### src/rtl/cache_line_fill.sv
// ---------------------------------------------------------------------------
// cache_line_fill
//   Refill engine between a direct-mapped cache and main memory. A miss
//   fetches the whole line one word per beat, starting at the missing word
//   and wrapping around the line. The missing word is forwarded as soon as it
//   arrives. The assembled line is then presented to the cache, together
//   with its tag and index, until the cache acknowledges the write.
//   A saturating counter records every miss that is accepted.
//
// Ports
//   clk, rst          clock (rising edge), async active-low reset
//   miss_req/addr     miss request and word address (sampled in IDLE only)
//   busy              engine not idle
//   mem_rd/addr       memory read request and beat address (held until ack)
//   mem_ack/data      memory returns a word
//   word_valid/data   one-cycle pulse carrying the critical word
//   line_valid/data   full line held until line_ack
//   line_tag/index    location of the filled line
//   line_ack          cache has written the line
//   miss_count        saturating count of accepted misses
// ---------------------------------------------------------------------------
module cache_line_fill #(
  parameter int WORD_SIZE   = 32,
  parameter int WORD_COUNT  = 4,
  parameter int ADDR_WIDTH  = 15,
  parameter int COUNT_WIDTH = 14
) (
  input  logic                            clk,
  input  logic                            rst,
  input  logic                            miss_req,
  input  logic [ADDR_WIDTH-1:0]           miss_addr,
  output logic                            busy,
  output logic                            mem_rd,
  output logic [ADDR_WIDTH-1:0]           mem_addr,
  input  logic                            mem_ack,
  input  logic [WORD_SIZE-1:0]            mem_data,
  output logic                            word_valid,
  output logic [WORD_SIZE-1:0]            word_data,
  output logic                            line_valid,
  output logic [WORD_COUNT*WORD_SIZE-1:0] line_data,
  output logic [ADDR_WIDTH-13:0]          line_tag,
  output logic [9:0]                      line_index,
  input  logic                            line_ack,
  output logic [COUNT_WIDTH-1:0]          miss_count
);

  localparam int OFF_W = $clog2(WORD_COUNT);
  localparam int IDX_W = 10;
  localparam int TAG_W = ADDR_WIDTH - IDX_W - OFF_W;

  localparam logic [1:0] IDLE  = 2'd0;
  localparam logic [1:0] FETCH = 2'd1;
  localparam logic [1:0] DONE  = 2'd2;

  localparam logic [OFF_W-1:0]       BEAT_LAST = OFF_W'(WORD_COUNT - 1);
  localparam logic [COUNT_WIDTH-1:0] CNT_MAX   = '1;

  logic [1:0]             state_q, state_d;
  logic [OFF_W-1:0]       beat_q, beat_d;
  logic [TAG_W-1:0]       tag_q, tag_d;
  logic [IDX_W-1:0]       idx_q, idx_d;
  logic [OFF_W-1:0]       off_q, off_d;
  logic                   mem_rd_q, mem_rd_d;
  logic [ADDR_WIDTH-1:0]  mem_addr_q, mem_addr_d;
  logic                   wvld_q, wvld_d;
  logic [WORD_SIZE-1:0]   wdata_q, wdata_d;
  logic                   lvld_q, lvld_d;
  logic [COUNT_WIDTH-1:0] cnt_q, cnt_d;

  logic [WORD_COUNT-1:0][WORD_SIZE-1:0] line_q;

  // Slot being filled this beat: the critical word offset rotated by the
  // beat number, wrapping naturally in OFF_W bits.
  logic [OFF_W-1:0] wr_slot;
  logic [OFF_W-1:0] nxt_slot;
  logic             beat_ack;

  assign wr_slot  = off_q + beat_q;
  assign nxt_slot = wr_slot + OFF_W'(1);
  assign beat_ack = (state_q == FETCH) && mem_ack;

  always_comb begin
    state_d    = state_q;
    beat_d     = beat_q;
    tag_d      = tag_q;
    idx_d      = idx_q;
    off_d      = off_q;
    mem_rd_d   = mem_rd_q;
    mem_addr_d = mem_addr_q;
    wvld_d     = 1'b0;
    wdata_d    = wdata_q;
    lvld_d     = lvld_q;
    cnt_d      = cnt_q;
    case (state_q)
      IDLE: begin
        if (miss_req) begin
          state_d    = FETCH;
          tag_d      = miss_addr[ADDR_WIDTH-1 -: TAG_W];
          idx_d      = miss_addr[OFF_W +: IDX_W];
          off_d      = miss_addr[OFF_W-1:0];
          beat_d     = '0;
          mem_rd_d   = 1'b1;
          // First beat fetches the missing word itself.
          mem_addr_d = miss_addr;
          cnt_d      = (cnt_q == CNT_MAX) ? cnt_q : cnt_q + COUNT_WIDTH'(1);
        end
      end
      FETCH: begin
        if (mem_ack) begin
          if (beat_q == '0) begin
            wdata_d = mem_data;
            wvld_d  = 1'b1;
          end
          if (beat_q == BEAT_LAST) begin
            state_d  = DONE;
            mem_rd_d = 1'b0;
            lvld_d   = 1'b1;
          end else begin
            beat_d     = beat_q + OFF_W'(1);
            mem_addr_d = {tag_q, idx_q, nxt_slot};
          end
        end
      end
      DONE: begin
        if (line_ack) begin
          state_d = IDLE;
          lvld_d  = 1'b0;
        end
      end
      default: state_d = IDLE;
    endcase
  end

  always_ff @(posedge clk or negedge rst) begin
    if (!rst) begin
      state_q    <= IDLE;
      beat_q     <= '0;
      tag_q      <= '0;
      idx_q      <= '0;
      off_q      <= '0;
      mem_rd_q   <= 1'b0;
      mem_addr_q <= '0;
      wvld_q     <= 1'b0;
      wdata_q    <= '0;
      lvld_q     <= 1'b0;
      cnt_q      <= '0;
    end else begin
      state_q    <= state_d;
      beat_q     <= beat_d;
      tag_q      <= tag_d;
      idx_q      <= idx_d;
      off_q      <= off_d;
      mem_rd_q   <= mem_rd_d;
      mem_addr_q <= mem_addr_d;
      wvld_q     <= wvld_d;
      wdata_q    <= wdata_d;
      lvld_q     <= lvld_d;
      cnt_q      <= cnt_d;
    end
  end

  // Line buffer: one register per word slot. Slots untouched by the current
  // fill keep whatever the previous fill left; only a complete line is ever
  // flagged valid, so stale words are never exposed as good data.
  for (genvar g = 0; g < WORD_COUNT; g++) begin : g_slot
    always_ff @(posedge clk or negedge rst) begin
      if (!rst)                                  line_q[g] <= '0;
      else if (beat_ack && wr_slot == OFF_W'(g)) line_q[g] <= mem_data;
    end
  end

  assign busy       = (state_q != IDLE);
  assign mem_rd     = mem_rd_q;
  assign mem_addr   = mem_addr_q;
  assign word_valid = wvld_q;
  assign word_data  = wdata_q;
  assign line_valid = lvld_q;
  assign line_data  = line_q;
  assign line_tag   = tag_q;
  assign line_index = idx_q;
  assign miss_count = cnt_q;

endmodule
### config.mk
export PLATFORM = ihp-sg13g2
export DESIGN_NAME = cache_line_fill
export DESIGN_NICKNAME = d
export VERILOG_FILES = /design/src/rtl/cache_line_fill.sv
export SDC_FILE = /design/constraint.sdc
export NUM_CORES = 1
export LEC_CHECK = 0
export BUFFER_PORTS_ARGS = -buffer_cell sg13g2_buf_4
export CELL_PAD_IN_SITES_DETAIL_PLACEMENT = 2
export CELL_PAD_IN_SITES_GLOBAL_PLACEMENT = 2
export CORE_AREA = 20 20 216 219
export CTS_CLUSTER_SIZE = 6
export DETAILED_ROUTE_END_ITERATION = 10
export DIE_AREA = 0 0 236 239
export PLACE_DENSITY_LB_ADDON = 0.1
export SYNTH_ARGS = -nofsm -noshare
export SYNTH_HDL_FRONTEND = slang
export SYNTH_SLANG_ARGS = --single-unit
### constraint.sdc
create_clock -name clk -period 1.83 [get_ports clk]
set_input_delay 0.183 -clock clk [delete_from_list [all_inputs] [get_ports clk]]
set_output_delay 0.183 -clock clk [all_outputs]
set_load 0.03 [all_outputs]
### After elaboration in Yosys (flattened, before gate mapping)

Index checks and enable logic that the tools add are counted.

| storage, ports and cells | value |
|---|---|
| output and inout port bits | 206 |
| register bits | 211 |

| cells by class | value |
|---|---|
| $add $sub $neg | 4 |
| bitwise logic cells | 1 |
| reductions and logical operators | 18 |
| mux-type cells | 24 |
| eq/ne operators | 12 |

Operator list:

| cell | count |
|---|---|
| 15-bit 2-to-1 mux | 3 |
| 15-bit one-hot mux with 2 select lines | 1 |
| 4-bit AND reduction | 4 |
| 14-bit by 1-bit adder with 14-bit output (second input constant) | 1 |
| 14-bit == test (second input constant) | 1 |
| 2-bit 2-to-1 mux | 7 |
| 1-bit 2-to-1 mux | 9 |
| 2-bit == test (second input constant) | 4 |
| 2-bit != test (second input constant) | 4 |
| 2-bit zero test | 3 |
| 2-bit one-hot mux with 3 select lines | 1 |
| 3-bit AND reduction | 2 |
| 2-bit nonzero test | 3 |
| 1-bit logical AND | 5 |
| 2-bit by 1-bit adder with 2-bit output (second input constant) | 2 |
| 2-bit by 1-bit == test with 1-bit output (second input constant) | 2 |
| 1-bit one-hot mux with 2 select lines | 2 |
| 2-bit one-hot mux with 2 select lines | 1 |
| 2-bit adder | 1 |
| 2-bit by 1-bit != test with 1-bit output (second input constant) | 1 |
| 2-bit AND reduction | 1 |
| 1-bit NOT | 1 |

### Longest topological paths before layout

Gate-level depths: netlist of run 1.

| depth | value |
|---|---|
| depth in word-level cells | 5 |
| mapped depth | 7 |
| gate-level depth less buffers | 5 |

### Worst setup path after synthesis of run 1

No wires, ideal clock.

| timing | value |
|---|---|
| path kind | register to register |
| start | register state_q[0] |
| end | register line_q, in the netlist line_data[100] |
| period minus slack after synthesis | 1.147 ns |
| setup time | 0.122 ns |
| path buffers | 3 |
| arrival | 1.025 ns |
| slack | 0.683 ns |
| cell stages (with the launch flop) | 8 |
| data required time | 1.708 ns |
| cell sequence | dfrbpq_1 > buf_16 > nand3b_1 > buf_4 > nand2b_1 > nor2_2 > buf_8 > mux2_1 |

| between the ends | value |
|---|---|
| word-level cells in the longest chain between the ends | 3 |

RTL lines:

| what | RTL line | text |
|---|---|---|
| from (decl) | 58 | `logic [1:0] state_q, state_d;` |
| from (signal assigned) | 148 | `state_q <= state_d;` |
| 2-bit by 1-bit == test with 1-bit output | 80 | `assign beat_ack = (state_q == FETCH) && mem_ack;` |
| 1-bit logical AND | 80 |  |
| 1-bit logical AND | 168 | `else if (beat_ack && wr_slot == OFF_W'(g)) line_q[g] <= mem_data;` |
| to (signal, indexed assignment) | 168 |  |
| to (decl) | 70 | `logic [WORD_COUNT-1:0][WORD_SIZE-1:0] line_q;` |

No other way between the ends.
A chain may end at the register's enable or synchronous reset.

### Worst setup path in the final report of run 1

| timing | value |
|---|---|
| start | register state_q[0] |
| end | register wdata_q[9], in the netlist word_data[9] |

| between the ends | value |
|---|---|
| word-level cells in the longest chain between the ends | 2 |

RTL lines:

| what | RTL line | text |
|---|---|---|
| 2-bit by 1-bit == test with 1-bit output | 94 | `case (state_q)` |
| 3-bit AND reduction (no source line) | -- |  |
| to (signal assigned) | 156 | `wdata_q <= wdata_d;` |
| to (decl) | 66 | `logic [WORD_SIZE-1:0] wdata_q, wdata_d;` |

No other way between the ends.

==> key figures, run 1 <==
Global route
  – Overall track demand over capacity in global routing: 8.869%
  – Metal3 usage in global routing: between 10 and 15%
  – Largest net degree at the start of global routing: 9
  – Remaining global-route overflow: 0
  – GR peak layer: Metal2
  – First-pass GRT wire length: 56.17 mm
  – Metal4 Track Usage GR: 0%
  – Via count of the first global-routing pass: 6446
  – Metal2 layer usage reported by global route: 22.48%
  – Antenna violations before repair: 0

Clock network
  – Clock-pin transition on the worst setup and hold timing paths: 0.02 ns
  – Gates resized, CTS repair: 0
  – Root cell of the clock tree: buf_8
  – Clock buffer depth: 3
  – Total of hold buffers inserted after clock tree synthesis: 0
  – Number of buffers added by the clock tree synthesis step: 45
  – Number of buffers inserted by post-CTS setup repair: 0
  – Clock latency reported for the late side of the worst-skew pair: 0.30 ns
  – TritonCTS clock tree: done
  – Clock H-tree levels: 3
  – Total number of clock tree sinks: ~210

Synth
  – Synthesized net count: around 600
  – Distinct cell type count of the synthesized netlist: 30
  – Largest cells by area after synthesis: dfrbpq_1, mux2_1, buf_8, a21oi_1, nand3_1
  – #FFs+latches synth: between 200 and 250
  – Area share of the largest cell type after synthesis: 66.39%
  – Gate count of the mapped netlist: 547
  – Yosys top cell by area: dfrbpq_1
  – Part of the Yosys area used for sequential elements: 66.39%
  – Warnings from Yosys: 1
  – Post-synthesis average cell area: 28.46 µm²
  – Post-Syn Area: 15570 µm²

Detailed routing
  – Number of antenna-violating nets in the routed design: 0
  – Total via count in the routed design: between 5000 and 6000
  – Final routed DRC violation total: 0
  – Routed length on Metal4: 28 µm
  – First DRT Iteration DRCs: 223
  – Via density per instance: 6.192
  – Metal2 wire length: 21.54 mm
  – Routed Wire Length: 38.41 mm
  – Detailed-router iteration count before antenna repair: 4
  – Metal3 routed wirelength: roughly 17 mm
  – Detail-routed net length per standard cell: 42.96 µm

Timing
  – Pins over their fanout limit: 0
  – Max Clk Rate: roughly 640 MHz
  – Final-report setup violation count: 0
  – Actual transition at the worst max-transition pin: 0.3246 ns
  – Fin. max-slew vios: 0
  – Worst Hold Margin: 0.05449 ns
  – Part of the cycle the worst path needs: 85.54%
  – Setup TNS: 0 ns
  – Final-report hold violation count: 0
  – Layout Skew: around 0.0053 ns
  – Final critical-path required period: ~1.6 ns
  – Setup repair after global routing missed its margin: no
  – Relative slew slack: 87.05%

Power and ir drop
  – Total power per unit cell area: 1095 nW/µm²
  – Power share of the combinational group: 34.1%
  – Leak: 1.222 µW
  – Psw: 6567 µW
  – Share of total power in sequential cells: 44.3%
  – Power Internal: 16910 µW
  – Relative contribution of the clock network to total power: a little over a fifth
  – Worst vdd ir: 16.23 mV
  – Share of total power consumed by net switching: 27.97%

Place
  – Final weighted congestion of routability-driven global placement: 0.5543
  – Number of buffers added on ports: about 260
  – Placed wire-length estimate after detailed placement: 29.77 mm

Floorplan
  – Core region area: 37750 µm²
  – Tap cell instance count: 0
  – Number of ports placed on the die boundary: 258
  – Die area: approximately 56000 µm²
  – Initial standard-cell utilization of the core: 41.24%
  – Number of core rows: 51
  – Die boundary height: 239 µm
  – Horizontal die dimension: between 200 and 250 µm

Worst setup path
  – Type of the worst setup path: flop to flop
  – Worst Setup Start Kind: flop
  – Top Family by Delay on Critical Path: simple AND/OR/NAND/NOR gates
  – Maximum fanout along the worst path: 8
  – Crit path cell chain: nand3b_1 -> nor3_1 -> buf_2 -> buf_1 -> mux2_1
  – WP data required: between 2 and 2.5 ns
  – Worst-path cell with the longest stage delay: nand3b_1
  – CP Buf/Inv Count: 2
  – Largest stage delay on the critical path: 0.32 ns
  – Critical Path End Type: flop
  – Arrival time at the worst endpoint: between 1.5 and 2 ns

Finish
  – Filler instances: 1961
  – Net count reported at finish: 942
  – Highest-count cells in the layout ignoring fill and taps: buf_4, dfrbpq_1, mux2_1
  – Fraction of layout cells with a size suffix above 1: a little under two fifths
  – Most common library cell in the layout ignoring fill and taps: buf_4
  – Layout overhead on the synthesized area: 37.66%
  – Antenna diodes: 0

Min path
  – Classification of the worst-slack hold path: input port to flop

Run status
  – Run status: finished clean

Flow run
  – Max Cap Viol: 0
[sequential cells by signal, indices dropped and copies added, names as in the netlist]
register	count
miss_count	14
mem_rd	1
off_q	2
beat_q	2
line_tag	3
line_data	128
mem_addr	15
state_q	2
line_index	10
word_valid	1
word_data	32
line_valid	1
[cell families (layout without fill, tap and decap cells)]
kind of cell           Yosys count  after routing  synth area share [%]
AO/OA/AOI/OAI                   27             27                 1.725
XOR/XNOR                         5              5                0.4661
buffers and inverters           38            385                 3.683
flip-flops                     211            211                 66.39
multiplexers                   209            209                 24.36
AND/OR/NAND/NOR                 57             57                 3.380
[cell usage after synthesis]
| library cell | n |
|---|---|
| and3_1 | 2 |
| a21oi_2 | 2 |
| nand4_1 | 3 |
| nand3_1 | 11 |
| nor2b_1 | 1 |
| buf_1 | 4 |
| a22oi_1 | 1 |
| buf_2 | 9 |
| a21oi_1 | 13 |
| xnor2_1 | 2 |
| a21o_1 | 3 |
| buf_4 | 1 |
| nor4_2 | 1 |
| or2_1 | 1 |
| nor3_1 | 5 |
| o21ai_1 | 8 |
| and2_1 | 6 |
| dfrbpq_1 | 211 |
| buf_8 | 15 |
| and4_1 | 1 |
| nand2b_1 | 5 |
| nor2_1 | 7 |
| mux2_1 | 209 |
| nor2_2 | 3 |
| xor2_1 | 3 |
| buf_16 | 1 |
| nand2_1 | 10 |
| inv_4 | 1 |
| nand3b_1 | 1 |
| inv_1 | 7 |
[stage by stage]
stage | cells | cell area (µm²) | utilization, % | worst slack, ns | power, µW
after floorplan | 547 | 15570 | - | 0.6830 | 14800
after global placement | 843 | 19390 | 51.36 | 0.3543 | 18310
after detailed placement | 843 | 19390 | 51.36 | 0.2449 | 18520
after CTS | 894 | 21430 | 56.77 | 0.2323 | 23690
after global routing | 894 | 21430 | 56.77 | 0.09420 | 24370
final | 894 | 21430 | 56.77 | 0.2646 | 23480
[final timing paths]
path                                     startpoint                        end  slack [ns]  cells after the start
min in group asynchronous                       rst  line_index[4]$_DFFE_PN0P_        0.10                      1
max reg2reg                  state_q[0]$_DFFE_PN0P_   word_data[9]$_DFFE_PN0P_        0.26                      5
max in group asynchronous                       rst  line_data[35]$_DFFE_PN0P_        1.05                      5
min reg2reg                mem_addr[13]$_DFFE_PN0P_   mem_addr[13]$_DFFE_PN0P_        0.32                      1
min                                        line_ack     state_q[1]$_DFFE_PN0P_        0.05                      2
max                          state_q[0]$_DFFE_PN0P_   word_data[9]$_DFFE_PN0P_        0.26                      5
[final cells by class]
| type | instances | area (µm²) | area share [%] |
|---|---|---|---|
| flip-flops and latches | 211 | 10340 | 48.23 |
| multi-input cells | 298 | 4659 | 21.74 |
| repair buffers | 326 | 4345 | 20.27 |
| clock buffers | 49 | 2027 | 9.456 |
| inverters | 8 | 48.99 | 0.2286 |
| clock inverters | 2 | 16.33 | 0.07619 |
[power by group through the flow]
| stage | combinational [µW] | sequential (µW) | clock [µW] |
|---|---|---|---|
| after CTS | 8150 | 10400 | 5110 |
| after global routing | 8460 | 10600 | 5280 |
| after floorplan | 2820 | 12000 | 0 |
| after detailed placement | 8090 | 10400 | 0 |
| after global placement | 7910 | 10400 | 0 |
| final | 8000 | 10400 | 5070 |
[metal layers]
metal,share of wire (%),vias up
Metal5,0,-
Metal4,0.073,0
Metal3,44,11
Metal2,56,2712
Metal1,-,2813
Power figures use the tool's default switching activity.
==> inputs of run 2 (changes only) <==
Settings changed: SETUP_SLACK_MARGIN set to 0.4.
==> key figures, run 2 (synthesis results as in run 1) <==
Power and ir drop
  – Total power per unit cell area: 1091 nW/µm² (-0.37%)
  – Worst vdd ir: 16.73 mV (+3.1%)
  – Leak: 1.212 µW (-0.81%)

Place
  – Placed wire-length estimate after detailed placement: 29.77 mm (unchanged)
  – Number of buffers added on ports: 257 (unchanged)
  – Final weighted congestion of routability-driven global placement: 0.5543 (unchanged)

Timing
  – Final-report setup violation count: 0 (unchanged)
  – Max Clk Rate: 760.1 MHz (+19%)
  – Setup TNS: 0 ns (unchanged)
  – Fin. max-slew vios: 0 (unchanged)
  – Actual transition at the worst max-transition pin: 0.3208 ns (-0.003767 ns)
  – Worst Hold Margin: 0.05474 ns (+0.0002462 ns)
  – Setup repair after global routing missed its margin: no
  – Relative slew slack: 87.20% (+0.15 points)
  – Part of the cycle the worst path needs: 71.89% (-14 points)
  – Final critical-path required period: 1.316 ns (-0.2499 ns)
  – Final-report hold violation count: 0 (unchanged)
  – Layout Skew: 0.005618 ns (+0.0003449 ns)
  – Pins over their fanout limit: 0 (unchanged)

Floorplan
  – Initial standard-cell utilization of the core: 41.24% (unchanged)
  – Horizontal die dimension: 236 µm (unchanged)
  – Tap cell instance count: 0 (unchanged)
  – Number of core rows: 51 (unchanged)
  – Number of ports placed on the die boundary: 258 (unchanged)
  – Die area: 56400 µm² (unchanged)
  – Die boundary height: 239 µm (unchanged)
  – Core region area: 37750 µm² (unchanged)

Detailed routing
  – Final routed DRC violation total: 0 (unchanged)
  – Total via count in the routed design: 5571 (+0.63%)
  – First DRT Iteration DRCs: 202 (-9.4%)
  – Detail-routed net length per standard cell: 42.46 µm (-1.2%)
  – Routed Wire Length: 38.60 mm (+0.49%)
  – Number of antenna-violating nets in the routed design: 0 (unchanged)
  – Detailed-router iteration count before antenna repair: 4 (unchanged)
  – Via density per instance: 6.129 (-1.0%)

Clock network
  – Clock buffer depth: 3 (unchanged)
  – TritonCTS clock tree: done
  – Total of hold buffers inserted after clock tree synthesis: 0 (unchanged)
  – Clock H-tree levels: 3 (unchanged)
  – Number of buffers added by the clock tree synthesis step: 45 (unchanged)
  – Clock-pin transition on the worst setup and hold timing paths: 0.02 ns (about the same)
  – Root cell of the clock tree: buf_8
  – Total number of clock tree sinks: 211 (unchanged)
  – Clock latency reported for the late side of the worst-skew pair: 0.30 ns (about the same)

Finish
  – Most common library cell in the layout ignoring fill and taps: buf_4
  – Max FFs per register: 128 (unchanged)
  – Highest-count cells in the layout ignoring fill and taps: buf_4, mux2_1, dfrbpq_1
  – Layout overhead on the synthesized area: 38.77%
  – Fraction of layout cells with a size suffix above 1: 37.73% (+0.71 points)
  – Net count reported at finish: 957 (+1.6%)
  – Antenna diodes: 0 (unchanged)

Flow run
  – Max Cap Viol: 0 (unchanged)

Global route
  – Overall track demand over capacity in global routing: 8.895% (+0.025 points)
  – Via count of the first global-routing pass: 6472 (+0.40%)
  – First-pass GRT wire length: 56.34 mm (+0.30%)
  – Largest net degree at the start of global routing: 9 (unchanged)
  – Antenna violations before repair: 0 (unchanged)
  – Remaining global-route overflow: 0 (unchanged)

Run status
  – Run status: finished clean

Worst setup path
  – Maximum fanout along the worst path: 8 (unchanged)
  – Depth of the worst register-to-register path: 7 (+2)
  – Worst Setup Start Kind: flop
  – Arrival time at the worst endpoint: 1.49 ns (-0.25 ns)
  – Largest stage delay on the critical path: 0.21 ns (-0.11 ns)
  – Critical Path End Type: flop
  – Crit path cell chain: nand3b_1 -> buf_4 -> nand2b_1 -> nor2_2 -> buf_8 -> buf_1 -> mux2_1
  – Worst-path cell with the longest stage delay: dfrbpq_2
  – WP data required: 2.00 ns (about the same)
  – Type of the worst setup path: flop to flop

Min path
  – Number of cells traversed by the worst hold path: 2 (unchanged)
  – Classification of the worst-slack hold path: input port to flop
## run 2: changes by cell type in the layout (fill, tap and decap cells not counted), sizes merged
| cell | change |
|---|---|
| buf | +15 |
## run 2: final cells by class
class	count	area, µm²
sequential	211	10340
clock inverter	2	16.33
multi-input combinational	298	4659
timing repair buffer	341	4514
clock buffer	49	2027
fill	1965	16150
inverter	8	48.99
## run 2: path summary, 6_finish.rpt
path                                         from                        end  slack [ns]
min in group asynchronous                     rst  line_index[4]$_DFFE_PN0P_        0.10
min                                      line_ack     state_q[1]$_DFFE_PN0P_        0.05
max reg2reg                state_q[1]$_DFFE_PN0P_  line_data[50]$_DFFE_PN0P_        0.51
max in group asynchronous                     rst  line_data[35]$_DFFE_PN0P_        1.05
min reg2reg                state_q[1]$_DFFE_PN0P_     state_q[0]$_DFFE_PN0P_        0.31
max                        state_q[1]$_DFFE_PN0P_  line_data[50]$_DFFE_PN0P_        0.51
## run 2: stage by stage
stage / util (%) / setup WS (ns) / area [µm²] / total power [µW] / std cells
floorplan: - / 0.6830 / 15570 / 14800 / 547
CTS: 56.93 / 0.4097 / 21490 / 23730 / 900
detailed placement: 51.36 / 0.2449 / 19390 / 18520 / 843
finish: 57.23 / 0.5145 / 21610 / 23580 / 909
global placement: 51.36 / 0.3543 / 19390 / 18310 / 843
global route: 57.23 / 0.4109 / 21610 / 24480 / 909
## run 2: metal layers
layer   up-vias  GRT usage [%]  wire length [µm]
Metal3       11          13.82             16860
Metal1     2845              -                 -
Metal4        0              0                28
Metal2     2715          22.60             21700
Metal5        -              0                 0
## run 2: worst max-delay path: cells and delay by family (launching register included)
kind | cells | cell delay [ns]
and+or+nand+nor | 3 | 0.39
buffers and inverters | 3 | 0.38
DFF | 1 | 0.21
muxes | 1 | 0.20
## run 2: repair_timing
item                       in CTS  in global routing
pin swaps                       3                  5
setup endpoints to repair     140                106
gates resized for setup         4                  7
cloned                          0                  0
setup buffers                   6                  9
## run 2: where the power goes
| group | internal [µW] | switching (µW) |
|---|---|---|
| registers | 9350 | 1050 |
| logic | 4110 | 3990 |
| clock network | 3520 | 1540 |
| total | 17000 | 6590 |
==> inputs of run 3 (changes only) <==
Settings changed: ABC_AREA set to 1, CORE_AREA 20 20 216 219 to 20 20 233 236, DIE_AREA 0 0 236 239 to 0 0 253 256.
Clock period 1.83 ns to 1.4 ns, I/O delays scaled along.
==> key figures, run 3 <==
Timing
  – Worst Hold Margin: 0.03072 ns (-0.02402 ns)
  – Part of the cycle the worst path needs: 93.52% (+22 points)
  – Relative slew slack: 89.67% (+2.5 points)
  – Actual transition at the worst max-transition pin: 0.2590 ns (-0.06183 ns)
  – Final critical-path setup slack: 0.09068 ns (-0.4238 ns)
  – Final-report setup violation count: 0 (unchanged)
  – Setup repair after global routing missed its margin: yes
  – Fin. max-slew vios: 0 (unchanged)
  – Pins over their fanout limit: 0 (unchanged)
  – Final critical-path required period: 1.309 ns (-0.006225 ns)
  – Max Clk Rate: 763.8 MHz (+0.48%)
  – Layout Skew: 0.01076 ns (+0.005146 ns)
  – Final-report hold violation count: 0 (unchanged)

Detailed routing
  – Via density per instance: 5.646 (-7.9%)
  – Detailed-router iteration count before antenna repair: 4 (unchanged)
  – Metal3 routed wirelength: 20.32 mm (+20%)
  – Detail-routed net length per standard cell: 35.14 µm (-17%)
  – Total via count in the routed design: 7255 (+30%)
  – Routed Wire Length: 45.15 mm (+17%)
  – Metal2 wire length: 24.72 mm (+14%)
  – First DRT Iteration DRCs: 262 (+30%)
  – Routed length on Metal4: 112 µm (+300%)
  – Number of antenna-violating nets in the routed design: 0 (unchanged)
  – Final routed DRC violation total: 0 (unchanged)

Floorplan
  – Number of ports placed on the die boundary: 258 (unchanged)
  – Tap cell instance count: 0 (unchanged)
  – Die area: 64770 µm² (+15%)
  – Horizontal die dimension: 253 µm (+7.2%)
  – Core region area: 45010 µm² (+19%)
  – Initial standard-cell utilization of the core: 33.89% (-7.3 points)
  – Die boundary height: 256 µm (+7.1%)
  – Number of core rows: 56 (+9.8%)

Worst setup path
  – Arrival time at the worst endpoint: 1.48 ns (about the same)
  – Depth of the worst register-to-register path: 10 (+3)
  – WP data required: 1.57 ns (-0.43 ns)
  – Maximum fanout along the worst path: 8 (unchanged)
  – Worst Setup Start Kind: flop
  – Type of the worst setup path: flop to flop
  – Register-to-register setup slack: 0.09 ns (-0.42 ns)
  – Reg2Reg Capture Point: miss_count[1]$_DFFE_PN0P_
  – Worst reg2reg path startpoint: miss_count[1]$_DFFE_PN0P_
  – Critical Path End Type: flop

Clock network
  – Clock buffer depth: 3 (unchanged)
  – Root cell of the clock tree: buf_8
  – Number of buffers added by the clock tree synthesis step: 45 (unchanged)
  – TritonCTS clock tree: done
  – Clock latency reported for the late side of the worst-skew pair: 0.31 ns (about the same)
  – Clock H-tree levels: 3 (unchanged)
  – Total number of clock tree sinks: 211 (unchanged)
  – Clock-pin transition on the worst setup and hold timing paths: 0.02 ns (about the same)

Finish
  – Fraction of layout cells with a size suffix above 1: 48.72% (+11 points)
  – Max FFs per register: 128 (unchanged)
  – Summed area of non-filler cells in the final layout: 26350 µm² (+22%)
  – Most common library cell in the layout ignoring fill and taps: buf_4
  – Layout overhead on the synthesized area: 72.72%
  – Sequential Area: 10350 µm² (about the same)
  – Antenna diodes: 0 (unchanged)
  – Highest-count cells in the layout ignoring fill and taps: buf_4, dfrbpq_1, o21ai_1
  – Net count reported at finish: 1329 (+39%)
  – Multi-input logic area: 4852 µm² (+4.1%)
  – Filler instances: 2421 (+23%)

Min path
  – End point of the most critical hold path: line_index[5]$_DFFE_PN0P_
  – HP Start: miss_addr[7]
  – Classification of the worst-slack hold path: input port to flop
  – Number of cells traversed by the worst hold path: 3 (+1)

Synth
  – Synthesized net count: 870 (+45%)
  – Ranking of synthesized cells by instance count: dfrbpq_1, nand2_1, o21ai_1, inv_1, nor2_1
  – Dominant cell by count in the synthesized netlist: dfrbpq_1
  – Yosys top cell by area: dfrbpq_1
  – Distinct cell type count of the synthesized netlist: 22 (-27%)
  – Part of the Yosys area used for sequential elements: 67.76% (+1.4 points)
  – Largest cells by area after synthesis: dfrbpq_1, o21ai_1, nand2_1, a21oi_1, nor2_1
  – Post-Syn Area: 15260 µm² (-2.0%)
  – Warnings from Yosys: 1 (unchanged)
  – Post-synthesis mux area share: 0.4757% (-24 points)
  – #FFs+latches synth: 211 (unchanged)
  – Area share of xor/xnor cells in the synthesized design: 0.9515% (+0.49 points)
  – Gate count of the mapped netlist: 818 (+50%)
  – Largest family of logic cells by synthesized area: compound AO/OA/AOI/OAI gates
  – Share of the synthesized area in compound gates (AO/OA/AOI/OAI): 13.30% (+12 points)
  – Post-synthesis average cell area: 18.65 µm² (-34%)
  – Share of synthesized cell area in and, or, nand and nor gates: 12.67% (+9.3 points)
  – Area share of the largest cell type after synthesis: 67.76% (+1.4 points)
  – Commonest register cell after synthesis: dfrbpq_1

Place
  – Final weighted congestion of routability-driven global placement: 0.5983 (+7.9%)
  – Placed inst area: 19750 µm² (+1.8%)
  – Number of buffers added on ports: 257 (unchanged)
  – Placed wire-length estimate after detailed placement: 32.14 mm (+8.0%)
  – Worst slack at placement: -0.06597 ns (-0.3109 ns)

Power and ir drop
  – Leak: 1.454 µW (+20%)
  – Total design power: 33820 µW (+43%)
  – Total power per unit cell area: 1284 nW/µm² (+18%)
  – Worst vdd ir: 35.27 mV (+110%)

Global route
  – Overall track demand over capacity in global routing: 8.739% (-0.16 points)
  – GR peak layer: Metal2
  – Largest net degree at the start of global routing: 9 (unchanged)
  – Metal4 Track Usage GR: 0% (unchanged)
  – Via count of the first global-routing pass: 8038 (+24%)
  – First-pass GRT wire length: 64.28 mm (+14%)
  – Metal3 usage in global routing: 14.42% (+0.61 points)
  – Remaining global-route overflow: 0 (unchanged)
  – Metal2 layer usage reported by global route: 21.26% (-1.3 points)
  – Antenna violations before repair: 0 (unchanged)

Run status
  – Run status: finished clean

Flow run
  – Max Cap Viol: 0 (unchanged)
-- run 3: cells by family after synthesis --
| family | count (synthesis) |
|---|---|
| buffers and inverters | 114 |
| xor gates and xnor gates | 10 |
| DFF | 211 |
| and+or+nand+nor | 257 |
| muxes | 4 |
| AOI/OAI and AO/OA | 222 |
-- run 3: timing repair --
action / 4_1_cts / 5_1_grt
setup buffers: 46 / 17
resized for setup: 270 / 199
pin swaps: 26 / 21
hold endpoints to repair: 9 / 2
cloned: 0 / 0
hold buffers: 9 / 2
endpoints found under the setup margin: 209 / 208
-- run 3: final cells by class --
class                   count  area share [%]
flip-flops and latches    211           39.28
repair buffers            460           33.03
multi-input cells         493           18.41
clock buffers              53           7.802
inverters                  66           1.412
clock inverters             2         0.06197
-- run 3: metrics by stage --
| step | cells | utilization [%] | TNS (ns) |
|---|---|---|---|
| after floorplan | 818 | - | -0.02311 |
| after global placement | 1156 | 43.87 | 0 |
| after detailed placement | 1156 | 43.87 | -0.3157 |
| after CTS | 1266 | 54.32 | 0 |
| after global routing | 1285 | 58.54 | -0.6124 |
| final | 1285 | 58.54 | 0 |
-- run 3: where the power goes --
part / switching (µW) / total (µW) / internal (µW)
Clock: 2090 / 6730 / 4640
Sequential: 1280 / 13200 / 11900
Combinational: 6570 / 13900 / 7360
-- run 3: worst max path at each step --
stage                                            to                      start  cells past startpoint  slack (ns)
final                     miss_count[1]$_DFFE_PN0P_  miss_count[1]$_DFFE_PN0P_                     10        0.09
after global routing      miss_count[8]$_DFFE_PN0P_  miss_count[1]$_DFFE_PN0P_                      9       -0.07
after CTS                 miss_count[1]$_DFFE_PN0P_  miss_count[2]$_DFFE_PN0P_                     10        0.04
after detailed placement  miss_count[6]$_DFFE_PN0P_  miss_count[1]$_DFFE_PN0P_                     10       -0.07
after global placement    miss_count[5]$_DFFE_PN0P_  miss_count[1]$_DFFE_PN0P_                     10        0.06
after floorplan           miss_count[0]$_DFFE_PN0P_  miss_count[0]$_DFFE_PN0P_                      9       -0.02
-- run 3: metal layers --
layer	share of wire (%)	up-vias
Metal1	-	3780
Metal2	55	3448
Metal3	45	27
Metal4	0.25	0
Metal5	0	-
-- run 3: critical path, cell delays in order, from the launching register on --
cell and delay (ns):
dfrbpq_2 0.19, nand3_1 0.12, nor3_2 0.11, nand4_1 0.10, buf_2 0.12, nor4_2 0.14
nand2_2 0.09, nand2_2 0.10, buf_8 0.11, nand2_2 0.05, o21ai_1 0.04
